File: src/rtl/tx_eight_ten.sv
// tx_eight_ten: UART transmit framer. Accepts bytes on a valid/ready
// handshake and sends each one as a 10-bit frame on tx_out: a start bit (0),
// eight data bits LSB first, then a stop bit (1). Each bit lasts baud_l
// clk cycles. One byte can wait in a holding buffer while a frame is on the
// line, so consecutive frames can go out with no idle gap between them.
//
// Ports:
//   clk          system clock; every state update is on the rising edge
//   rst          synchronous reset, active low
//   baud         bit period in clk cycles (0 is treated as 1), latched at
//                each frame start
//   tx_en        transmitter enable
//   tx_valid     upstream is offering tx_data
//   tx_data      byte to send
//   tx_ready     a byte is accepted this cycle (combinational)
//   tx_out       serial line, registered; high when idle
//   tx_busy      a frame is in progress, registered
//   bit_cnt_out  current frame bit: 0 start, 1-8 data, 9 stop; 0 when idle
module tx_eight_ten #(
    parameter int unsigned BAUD_W = 20
) (
    input  logic              clk,
    input  logic              rst,
    input  logic [BAUD_W-1:0] baud,
    input  logic              tx_en,
    input  logic              tx_valid,
    input  logic [7:0]        tx_data,
    output logic              tx_ready,
    output logic              tx_out,
    output logic              tx_busy,
    output logic [3:0]        bit_cnt_out
);

    typedef enum logic [1:0] {
        IDLE  = 2'd0,
        START = 2'd1,
        DATA  = 2'd2,
        STOP  = 2'd3
    } state_e;

    state_e            state_q, state_d;
    logic [7:0]        hold_q, hold_d;
    logic              hold_full_q, hold_full_d;
    logic [7:0]        shift_q, shift_d;
    logic [3:0]        bit_cnt_q, bit_cnt_d;
    logic [BAUD_W-1:0] per_q, per_d;
    logic [BAUD_W-1:0] baud_l_q, baud_l_d;
    logic              tx_out_q, tx_out_d;
    logic              busy_q, busy_d;

    logic              accept;
    logic              per_wrap;
    logic              start_frame;
    logic [BAUD_W-1:0] baud_eff;

    // Accept only with a free holding slot; forced low while reset is asserted.
    assign tx_ready = rst & tx_en & ~hold_full_q;
    assign accept   = tx_valid & tx_ready;
    assign baud_eff = (baud == '0) ? BAUD_W'(1) : baud;
    assign per_wrap = (per_q == (baud_l_q - BAUD_W'(1)));

    // Next-state, datapath and registered-output logic.
    always_comb begin
        state_d     = state_q;
        hold_d      = hold_q;
        hold_full_d = hold_full_q;
        shift_d     = shift_q;
        bit_cnt_d   = bit_cnt_q;
        per_d       = per_q;
        baud_l_d    = baud_l_q;
        tx_out_d    = tx_out_q;
        busy_d      = busy_q;
        start_frame = 1'b0;

        // A byte accepted while a frame is running goes into the holding slot.
        if ((state_q != IDLE) && accept) begin
            hold_d      = tx_data;
            hold_full_d = 1'b1;
        end

        if (state_q == IDLE) begin
            // accept implies an empty holding slot, so the two are exclusive.
            if (accept) begin
                shift_d     = tx_data;
                start_frame = 1'b1;
            end else if (hold_full_q && tx_en) begin
                shift_d     = hold_q;
                hold_full_d = 1'b0;
                start_frame = 1'b1;
            end
        end else begin
            per_d = per_wrap ? '0 : (per_q + BAUD_W'(1));
            if (per_wrap) begin
                if (state_q == START) begin
                    state_d   = DATA;
                    tx_out_d  = shift_q[0];
                    shift_d   = {1'b0, shift_q[7:1]};
                    bit_cnt_d = 4'd1;
                end else if (state_q == DATA) begin
                    if (bit_cnt_q == 4'd8) begin
                        state_d   = STOP;
                        tx_out_d  = 1'b1;
                        bit_cnt_d = 4'd9;
                    end else begin
                        tx_out_d  = shift_q[0];
                        shift_d   = {1'b0, shift_q[7:1]};
                        bit_cnt_d = 4'(bit_cnt_q + 4'd1);
                    end
                end else begin
                    // End of stop bit: chain straight into a held byte if allowed.
                    if (hold_full_q && tx_en) begin
                        shift_d     = hold_q;
                        hold_full_d = 1'b0;
                        start_frame = 1'b1;
                    end else begin
                        state_d   = IDLE;
                        tx_out_d  = 1'b1;
                        busy_d    = 1'b0;
                        bit_cnt_d = 4'd0;
                    end
                end
            end
        end

        // Frame start: latch the bit period and drive the start bit next cycle.
        if (start_frame) begin
            state_d   = START;
            baud_l_d  = baud_eff;
            per_d     = '0;
            tx_out_d  = 1'b0;
            busy_d    = 1'b1;
            bit_cnt_d = 4'd0;
        end
    end

    // State and datapath registers with synchronous active-low reset.
    always_ff @(posedge clk) begin
        if (!rst) begin
            state_q     <= IDLE;
            hold_q      <= 8'd0;
            hold_full_q <= 1'b0;
            shift_q     <= 8'd0;
            bit_cnt_q   <= 4'd0;
            per_q       <= '0;
            baud_l_q    <= '0;
            tx_out_q    <= 1'b1;
            busy_q      <= 1'b0;
        end else begin
            state_q     <= state_d;
            hold_q      <= hold_d;
            hold_full_q <= hold_full_d;
            shift_q     <= shift_d;
            bit_cnt_q   <= bit_cnt_d;
            per_q       <= per_d;
            baud_l_q    <= baud_l_d;
            tx_out_q    <= tx_out_d;
            busy_q      <= busy_d;
        end
    end

    assign tx_out      = tx_out_q;
    assign tx_busy     = busy_q;
    assign bit_cnt_out = bit_cnt_q;

endmodule

File: config.mk
export PLATFORM = asap7
export DESIGN_NAME = tx_eight_ten
export DESIGN_NICKNAME = d
export VERILOG_FILES = /design/src/rtl/tx_eight_ten.sv
export SDC_FILE = /design/constraint.sdc
export NUM_CORES = 1
export LEC_CHECK = 0
export ABC_CLOCK_PERIOD_IN_PS = 490
export BUFFER_PORTS_ARGS = -buffer_cell BUFx2_ASAP7_75t_R
export CAP_MARGIN = 20
export CORE_MARGIN = 2
export CORE_UTILIZATION = 44
export CORNER = BC
export CTS_CLUSTER_SIZE = 10
export DETAILED_ROUTE_END_ITERATION = 12
export PLACE_DENSITY_LB_ADDON = 0.25
export SYNTH_ARGS = -nofsm -noshare
export SYNTH_HDL_FRONTEND = slang
export SYNTH_SLANG_ARGS = --single-unit
File: constraint.sdc
# times in ps, capacitances in fF
create_clock -name clk -period 490 [get_ports clk]
set_clock_uncertainty 10 [all_clocks]
set_input_delay 49 -clock clk [delete_from_list [all_inputs] [get_ports clk]]
set_output_delay 49 -clock clk [all_outputs]
set_load 2 [all_outputs]
# ---- Yosys cells after proc, flatten, opt, wreduce, memory -nomap -nowiden
# Index checks and enable logic that the tools add are counted.
dict set report totals {
  out_inout_bits 7
  wordCells 92
  reg_bits 65
  inputBits 32
}
dict set report op_classes {
  add_sub_neg 3
  bitwise 6
  eq_ne 13
  n_reduce_logical 14
  mux 46
}
# op n
set ops {}
lappend ops {{$mux W8} 7}
lappend ops {{$mux W20} 2}
lappend ops {{$mux W1} 29}
lappend ops {{$add A20 B1 Y20 const B} 1}
lappend ops {{$eq A20 B20 Y1} 1}
lappend ops {{$logic_not A20 Y1} 1}
lappend ops {{$sub A20 B1 Y20 const B} 1}
lappend ops {{$mux W4} 4}
lappend ops {{$mux W2} 4}
lappend ops {{$ne A2 B2 Y1 const B} 4}
lappend ops {{$reduce_and A4 Y1} 2}
lappend ops {{$reduce_and A3 Y1} 2}
lappend ops {{$reduce_bool A2 Y1} 3}
lappend ops {{$reduce_and A5 Y1} 1}
lappend ops {{$add A4 B1 Y4 const B} 1}
lappend ops {{$eq A4 B4 Y1 const B} 1}
lappend ops {{$ne A4 B2 Y1 const B} 1}
lappend ops {{$ne A4 B3 Y1 const B} 1}
lappend ops {{$ne A4 B4 Y1 const B} 1}
lappend ops {{$and A1 B1 Y1} 3}
lappend ops {{$ne A3 B1 Y1 const B} 1}
lappend ops {{$ne A3 B2 Y1 const B} 1}
lappend ops {{$not A1 Y1} 3}
lappend ops {{$eq A2 B1 Y1 const B} 1}
lappend ops {{other kinds (5)} 6}

# ---- Depth between registers and ports, before layout
# Gate-level depths: netlist of the first run.
dict set report depth {
  ltp_word 10
  ltp_mapped 11
  ltp_nobuf 8
}

# ---- Worst setup path after synthesis of the first run
# Ideal clock, no wire load.
dict set report synth_path {
  path_kind {reg-to-reg}
  from {register baud_l_q[1]}
  to {register baud_l_q[15]}
  arrival_ps 299.4
  n_path_buf 2
  period_less_slack_ps 324.6
  path_stages_with_launch 11
  setup_time_ps 15.2
  slack_ps 165.4
  required_ps 464.8
  cell_sequence {DFFHQNx1 AND4x2 BUFx6f AND4x2 XNOR2x2 AO21x1 OR5x1 OR5x2 NAND2x2 BUFx3 OA211x2}
}
dict set report synth_via {
  elab_chain_cells 4
}
# element line
set synth_rtl {}
lappend synth_rtl {{start: declaration} 47} ;# logic [BAUD_W-1:0] baud_l_q, baud_l_d;
lappend synth_rtl {{start signal: assignment} 155} ;# baud_l_q <= baud_l_d;
lappend synth_rtl {{$sub A20 B1 Y20} 60} ;# assign per_wrap = (per_q == (baud_l_q - BAUD_W'(1)));
lappend synth_rtl {{$eq A20 B20 Y1} 60}
lappend synth_rtl {{$mux W1} 93} ;# if (per_wrap) begin
lappend synth_rtl {{$mux W1} 81} ;# if (state_q == IDLE) begin
# No other way between the ends.
# A chain may end at the register's enable or synchronous reset.

# ---- Final worst setup path of the first run
# Ends and elaborated chain as after synthesis.

==> results of run 1 <==
## cells in the final DEF, fill, tap and decap left out, drive strengths merged, types with 15 or more instances in the layout
master,instances
OA211,41
INV,45
XNOR2,20
AND3,39
XOR2,15
DFFHQN,65
BUF,56
NAND2,35
OA21,19
AO21,51
OR3,20
OAI21,18
## state kept, by name (all words and copies together), names as in the netlist
signal,cells
tx_out,1
per_q,20
hold_full_q,1
state_q,2
bit_cnt_out,4
tx_busy,1
hold_q,8
baud_l_q,20
shift_q,8
## synthesized netlist by cell type (2+ instances only)
cell,n,area share (%)
AND2x2,13,1.8
AND3x1,37,5.2
AND4x1,8,1.3
AND4x2,5,0.93
AND5x1,7,1.3
AND5x2,2,0.93
AO21x1,51,7.1
AOI211x1,3,0.84
AOI21x1,7,1.3
BUFx2,17,2.0
BUFx3,5,0.70
BUFx4f,2,0.37
BUFx6f,5,1.2
DFFHQNx1,65,30
INVx1,44,3.1
NAND2x1,33,4.6
NAND2x2,2,0.47
NAND3x1,2,0.51
NOR2x1,13,1.8
NOR3x1,2,0.51
OA211x2,41,7.6
OA21x2,19,3.1
OAI21x1,18,3.4
OAI22x1,6,1.4
OR2x2,11,1.5
OR3x1,18,2.5
OR4x1,10,1.6
OR5x1,7,1.3
XNOR2x2,20,5.1
XOR2x2,15,3.8
## power groups by stage
stage                     clock network, mW  logic, mW  registers, mW
final                                 0.229      0.314          0.280
after global routing                  0.237      0.328          0.283
after floorplan                           0      0.305          0.275
after CTS                             0.231      0.314          0.280
after detailed placement                  0      0.312          0.288
after global placement                    0      0.311          0.287
## stage by stage
stage	total power, mW	area (sq um)	instances	util (%)	setup WS, ps
after floorplan	0.581	62.5	498	-	165
after global placement	0.598	65.3	595	47.6	120
after detailed placement	0.600	65.3	595	47.6	117
after CTS	0.825	68.1	611	49.6	119
after global routing	0.848	68.1	611	49.6	106
final	0.824	68.1	611	49.6	116
## logic make-up (layout without fill, tap and decap cells)
family | Yosys count | in the layout | share of synthesized area [%]
flops | 65 | 65 | 30.3
compound gates | 148 | 148 | 25.6
simple gates | 176 | 176 | 27.7
buf+inv | 74 | 101 | 7.39
xor+xnor | 35 | 35 | 8.98
## per-layer routing
| layer | GRT usage [%] | vias up | share of wire [%] |
|---|---|---|---|
| M3 | 11.9 | 214 | 47 |
| M2 | 14.3 | 2490 | 43 |
| M6 | 0 | 0 | 0 |
| M4 | 2.12 | 22 | 7.7 |
| M1 | - | 1828 | - |
| M5 | 1.89 | 0 | 2.0 |
| M7 | 0 | - | 0 |
## final cells by class
| cell class | instances | area share (%) |
|---|---|---|
| multi-input cells | 359 | 57.2 |
| flip-flops and latches | 65 | 27.8 |
| repair buffers | 40 | 4.32 |
| clock buffers | 16 | 4.07 |
| well taps | 86 | 3.68 |
| inverters | 45 | 2.91 |
## critical path: cells and delay by family, from the launching register on
family / cells / cell delay, ps
AO/OA/AOI/OAI: 2 / 45
XOR/XNOR: 1 / 27
flip-flops: 1 / 54
AND/OR/NAND/NOR: 5 / 221
## worst max-delay path by stage
stage               cells after the start                        end                      from  slack, ps
finish                                  8  baud_l_q[15]$_SDFFE_PN0P_  baud_l_q[1]$_SDFFE_PN0P_        116
global route                            8  baud_l_q[13]$_SDFFE_PN0P_  baud_l_q[1]$_SDFFE_PN0P_        106
CTS                                     8  baud_l_q[13]$_SDFFE_PN0P_  baud_l_q[1]$_SDFFE_PN0P_        119
detailed placement                      8  baud_l_q[18]$_SDFFE_PN0P_  baud_l_q[1]$_SDFFE_PN0P_        117
global placement                        8  baud_l_q[17]$_SDFFE_PN0P_  baud_l_q[1]$_SDFFE_PN0P_        120
floorplan                              10  baud_l_q[15]$_SDFFE_PN0P_  baud_l_q[1]$_SDFFE_PN0P_        165
==> impl_metrics.env, run 1 <==
export IMPL_overflow=0
export IMPL_outcome="complete, no violations"
export IMPL_hold_viol=0
export IMPL_remaining_drc_errors=0
export IMPL_p_clk_share_pct=27.8
export IMPL_grt_pass1_wl_mm=2.03
export IMPL_multi_input_area_sq_um=38.9
export IMPL_start_util_pct=45.5
export IMPL_cp_arrival_ps=403
export IMPL_p_per_area_mw_per_mm2=12100
export IMPL_drt_iter0_drc=146
export IMPL_ff_latch_area_sq_um=19.0
export IMPL_pin_count=39
export IMPL_tns_ps=0
export IMPL_path_cells="AND4x2 > AND4x2 > XNOR2x2 > AO21x1 > OR5x1 > OR5x2 > NAND2x2 > OA211x2"
export IMPL_cts_resized=0
export IMPL_clock_sinks=65
export IMPL_hpwl_um=926
export IMPL_vdd_drop_max_mv=3.88
export IMPL_reg2reg_from="baud_l_q[1]$_SDFFE_PN0P_"
export IMPL_grt_pass1_vias=4140
export IMPL_drv_cap=0
export IMPL_required_ps=519
export IMPL_min_to="hold_q[3]$_SDFFE_PN0P_"
export IMPL_cts_root_buf="BUFx4"
export IMPL_synth_cells=498
export IMPL_die_width_um=15.9
export IMPL_setup_viol=0
export IMPL_grt_usage_pct=6.20
export IMPL_holdWs_ps=11.6
export IMPL_max_freq_mhz=2680
export IMPL_core_area_sq_um=137
export IMPL_ys_ff_latch=65
export IMPL_hold_depth=2
export IMPL_rows=43
export IMPL_postCtsHoldBufs=0
export IMPL_wl_m4_um=98
export IMPL_rrSetupSlack_ps=116
export IMPL_fillers=719
export IMPL_m3_length_um=600
export IMPL_yosys_warnings=1
export IMPL_finish_net_count=552
export IMPL_cts_buffer_depth=2
export IMPL_internal_power_mw=0.560
export IMPL_syn_area_per_cell_sq_um=0.126
export IMPL_insertion_delay_ps=48
export IMPL_r2r_cells=8
export IMPL_r2r_end="baud_l_q[15]$_SDFFE_PN0P_"
export IMPL_route_vias_total=4554
export IMPL_areaGrowthSynthToFinish_pct=8.93
export IMPL_postCtsSetupRepairBufs=0
export IMPL_comb_power_share_pct=38.1
export IMPL_synth_cell_type_count=40
export IMPL_grt_max_degree=50
export IMPL_synthFlopType="DFFHQNx1"
export IMPL_tritoncts="built"
export IMPL_die_h_um=15.9
export IMPL_wirelength_m2_um=547
export IMPL_clk_pin_slew_ps=17
export IMPL_slew_violations=0
export IMPL_crit_path_max_fanout=22
export IMPL_start_kind="flip-flop"
export IMPL_slowest_stage="OR5x2"
export IMPL_viasPerCell=7.45
export IMPL_numCtsBuffers=9
export IMPL_cts_max_level=3
export IMPL_tightestPinTransition_ps=120
export IMPL_die_area_sq_um=253
export IMPL_routedWlPerCell_um=2.08
export IMPL_fin_crit_ps=374
export IMPL_diodes=0
export IMPL_switching_share_pct=32.0
export IMPL_drive_gt1_share_pct=36.8
export IMPL_slowest_delay_ps=64
export IMPL_rsz0062_at_grt="no"
export IMPL_hold_path_class="primary input to flip-flop"
export IMPL_min_from="tx_data[3]"
export IMPL_switching_power_mw=0.263
export IMPL_endpoint_kind="flip-flop"
export IMPL_ant_nets=0
export IMPL_synth_nets=530
export IMPL_fin_crit_sh_pct=76.2
export IMPL_place_gp_congestion=0.550
export IMPL_drt_pass1_iterations=3
export IMPL_drt_wl_total_mm=1.27
export IMPL_critPathKind="flip-flop to flip-flop"
export IMPL_crit_top_cell="AND4x2"
export IMPL_slew_headroom_pct=62.5
export IMPL_seqPwrFrac_pct=34.0
export IMPL_netlist_area_sq_um=62.5
export IMPL_port_buffers=38
export IMPL_ys_async_sr_fraction_pct=0
export IMPL_leakage_nw=44.4
export IMPL_synth_seq_area_share_pct=30.3
Note: power is estimated with default switching activity, not from simulation.
==> run 2, diff against run 1 <==
Settings changed: ABC_AREA set to 1, ABC_CLOCK_PERIOD_IN_PS 490 to 350.
Clock period 490 ps to 350 ps, I/O delays scaled along.
==> run 2 against run 1 <==
Net effect: register-to-register slack lost 100 ps; final cell count grew 42%; synthesized area is 31% higher; critical path type unchanged; critical endpoint is now baud_l_q[7]$_SDFFE_PN0P_; largest power group unchanged.
==> impl_metrics.env, run 2 <==
export IMPL_outcome="complete, no violations"
export IMPL_insertion_delay_ps=48
export IMPL_routedWlPerCell_um=1.95
export IMPL_hpwl_mm=1.33
export IMPL_tns_ps=0
export IMPL_crit_path_max_fanout=22
export IMPL_endpoint_kind="flip-flop"
export IMPL_rrSetupSlack_ps=13
export IMPL_start_util_pct=45.7
export IMPL_viasPerCell=6.78
export IMPL_areaGrowthSynthToFinish_pct=12.1
export IMPL_synth_common_cells="NOR2x1 (99), NAND2x1 (91), INVx1 (83)"
export IMPL_r2r_end="baud_l_q[7]$_SDFFE_PN0P_"
export IMPL_clk_pin_slew_ps=17
export IMPL_cts_root_buf="BUFx4"
export IMPL_remaining_drc_errors=0
export IMPL_crit_start="baud_l_q[0]$_SDFFE_PN0P_"
export IMPL_synth_area_leaders="DFFHQNx1 (23%), NOR2x1 (11%), NAND2x1 (9.7%)"
export IMPL_fin_crit_ps=337
export IMPL_synth_top_area_share_pct=23.1
export IMPL_fin_crit_sh_pct=96.2
export IMPL_yosysMostFrequentCell="NOR2x1"
export IMPL_synth_area_leader_cell="DFFHQNx1"
export IMPL_p_per_area_mw_per_mm2=17000
export IMPL_crit_top_cell="NAND2x2"
export IMPL_required_ps=375
export IMPL_slowest_delay_ps=52
export IMPL_die_area_sq_um=311
export IMPL_clock_sinks=65
export IMPL_pin_count=39
export IMPL_grt_pass1_vias=5666
export IMPL_drv_cap=0
export IMPL_hold_depth=4
export IMPL_ant_nets=0
export IMPL_vdd_drop_max_mv=6.08
export IMPL_rsz0062_at_grt="no"
export IMPL_die_width_um=17.6
export IMPL_overflow=0
export IMPL_multi_input_area_sq_um=57.1
export IMPL_grt_max_degree=26
export IMPL_syn_area_per_cell_sq_um=0.119
export IMPL_tightestPinTransition_ps=119
export IMPL_numCtsBuffers=9
export IMPL_yosys_warnings=1
export IMPL_slowest_stage="DFFHQNx2"
export IMPL_diodes=0
export IMPL_grt_pass1_wl_mm=2.72
export IMPL_finalPower_mw=1.57
export IMPL_die_h_um=17.6
export IMPL_drive_gt1_share_pct=26.9
export IMPL_drt_wl_total_mm=1.69
export IMPL_synth_cells=691
export IMPL_tritoncts="built"
export IMPL_leakage_nw=59.8
export IMPL_grt_usage_pct=6.82
export IMPL_cts_buffer_depth=2
export IMPL_reg2reg_from="baud_l_q[0]$_SDFFE_PN0P_"
export IMPL_ys_async_sr_fraction_pct=0
export IMPL_layout_common_cells="NOR2x1 (99), NAND2x1 (88), INVx1 (83), BUFx2 (68), DFFHQNx1 (64)"
export IMPL_core_area_sq_um=179
export IMPL_slew_violations=0
export IMPL_synth_seq_area_share_pct=23.1
export IMPL_cts_max_level=3
export IMPL_start_kind="flip-flop"
export IMPL_critPathKind="flip-flop to flip-flop"
export IMPL_route_vias_total=5866
export IMPL_drt_iter0_drc=92
export IMPL_ff_latch_area_sq_um=19.0
export IMPL_min_from="baud[4]"
export IMPL_top_regs="baud_l_q: 20 flops, per_q: 20 flops"
export IMPL_layout_commonest_cell="NOR2x1"
export IMPL_cp_arrival_ps=362
export IMPL_fillers=944
export IMPL_place_gp_congestion=0.558
export IMPL_synthFlopType="DFFHQNx1"
export IMPL_rows=49
export IMPL_drt_pass1_iterations=3
export IMPL_min_to="baud_l_q[4]$_SDFFE_PN0P_"
export IMPL_hold_viol=0
export IMPL_hold_path_class="primary input to flip-flop"
export IMPL_setup_viol=0
export IMPL_synth_nets=723
export IMPL_synth_cell_type_count=31
export IMPL_max_freq_mhz=2970
export IMPL_r2r_cells=13
export IMPL_finish_net_count=794
export IMPL_port_buffers=38
export IMPL_path_cells="NAND2x2 > NOR2x2 > NAND2x2 > NOR2x2 > NAND2x1 > NOR2x1 > XOR2x2 > NAND3x1 > OAI21x1 > NAND2x2 > BUFx4f > OAI21x1 > AOI21x1"
export IMPL_netlist_area_sq_um=81.9
export IMPL_slew_headroom_pct=62.8
export IMPL_ys_ff_latch=65
[run 2: routing by layer]
layer / routed length [um] / global-route usage [%]
M6: 0 / 0
M2: 678 / 14.8
M5: 57 / 2.42
M3: 858 / 14.3
M4: 93 / 1.45
M7: 0 / 0
[run 2: cells by family (layout without fill, tap and decap cells)]
family / Yosys count / in the layout / share of synthesized area (%)
and+or+nand+nor: 289 / 289 / 35.5
AOI/OAI and AO/OA: 168 / 168 / 23.2
buffers and inverters: 115 / 191 / 7.55
DFF: 65 / 65 / 23.1
xor gates and xnor gates: 54 / 54 / 10.6
[run 2: timing repair]
action / CTS / global route
endpoints found under the setup margin: 0 / 29
setup buffers: 0 / 1
endpoints found under the hold margin: 28 / 0
hold buffers: 28 / 0
resized for setup: 0 / 7
[run 2: power breakdown]
| part | total (mW) | switching, mW | leakage (nW) | internal [mW] |
|---|---|---|---|---|
| clock network | 0.261 | 0.113 | 1.82 | 0.148 |
| logic | 0.960 | 0.602 | 47.3 | 0.358 |
| registers | 0.344 | 0.0241 | 10.7 | 0.320 |
[run 2: per-stage QoR]
| stage | hold slack [ps] | setup slack [ps] | area [sq um] | utilization [%] | cells |
|---|---|---|---|---|---|
| after floorplan | 28.4 | 13.1 | 81.9 | - | 691 |
| after global placement | 29.5 | 17.8 | 87.2 | 48.6 | 820 |
| after detailed placement | 29.9 | 14.3 | 87.2 | 48.6 | 820 |
| after CTS | 4.83 | 8.00 | 91.4 | 51.0 | 864 |
| after global routing | 4.18 | 3.22 | 91.8 | 51.2 | 865 |
| final | 7.20 | 13.2 | 91.8 | 51.2 | 865 |
[run 2: critical path: cells and delay by family, from the launching register on]
family / cells / cell delay, ps
AOI/OAI and AO/OA: 3 / 44
xor gates and xnor gates: 1 / 24
DFF: 1 / 52
buffers and inverters: 1 / 26
and+or+nand+nor: 8 / 147
[run 2: cell type report]
type / instances / share of cell area, %
clock buffer: 14 / 2.14
clock inverter: 2 / 0.191
inverter: 84 / 4.02
multi-input combinational: 511 / 62.2
sequential: 65 / 20.7
tap: 98 / 3.11
timing repair buffer: 91 / 7.72
[run 2: worst max path at each step]
stage / to / depth (start not counted)
finish: baud_l_q[7]$_SDFFE_PN0P_ / 13
global route: baud_l_q[8]$_SDFFE_PN0P_ / 13
CTS: baud_l_q[4]$_SDFFE_PN0P_ / 14
detailed placement: baud_l_q[4]$_SDFFE_PN0P_ / 14
global placement: baud_l_q[2]$_SDFFE_PN0P_ / 14
floorplan: bit_cnt_out[1]$_SDFFE_PP0P_ / 14
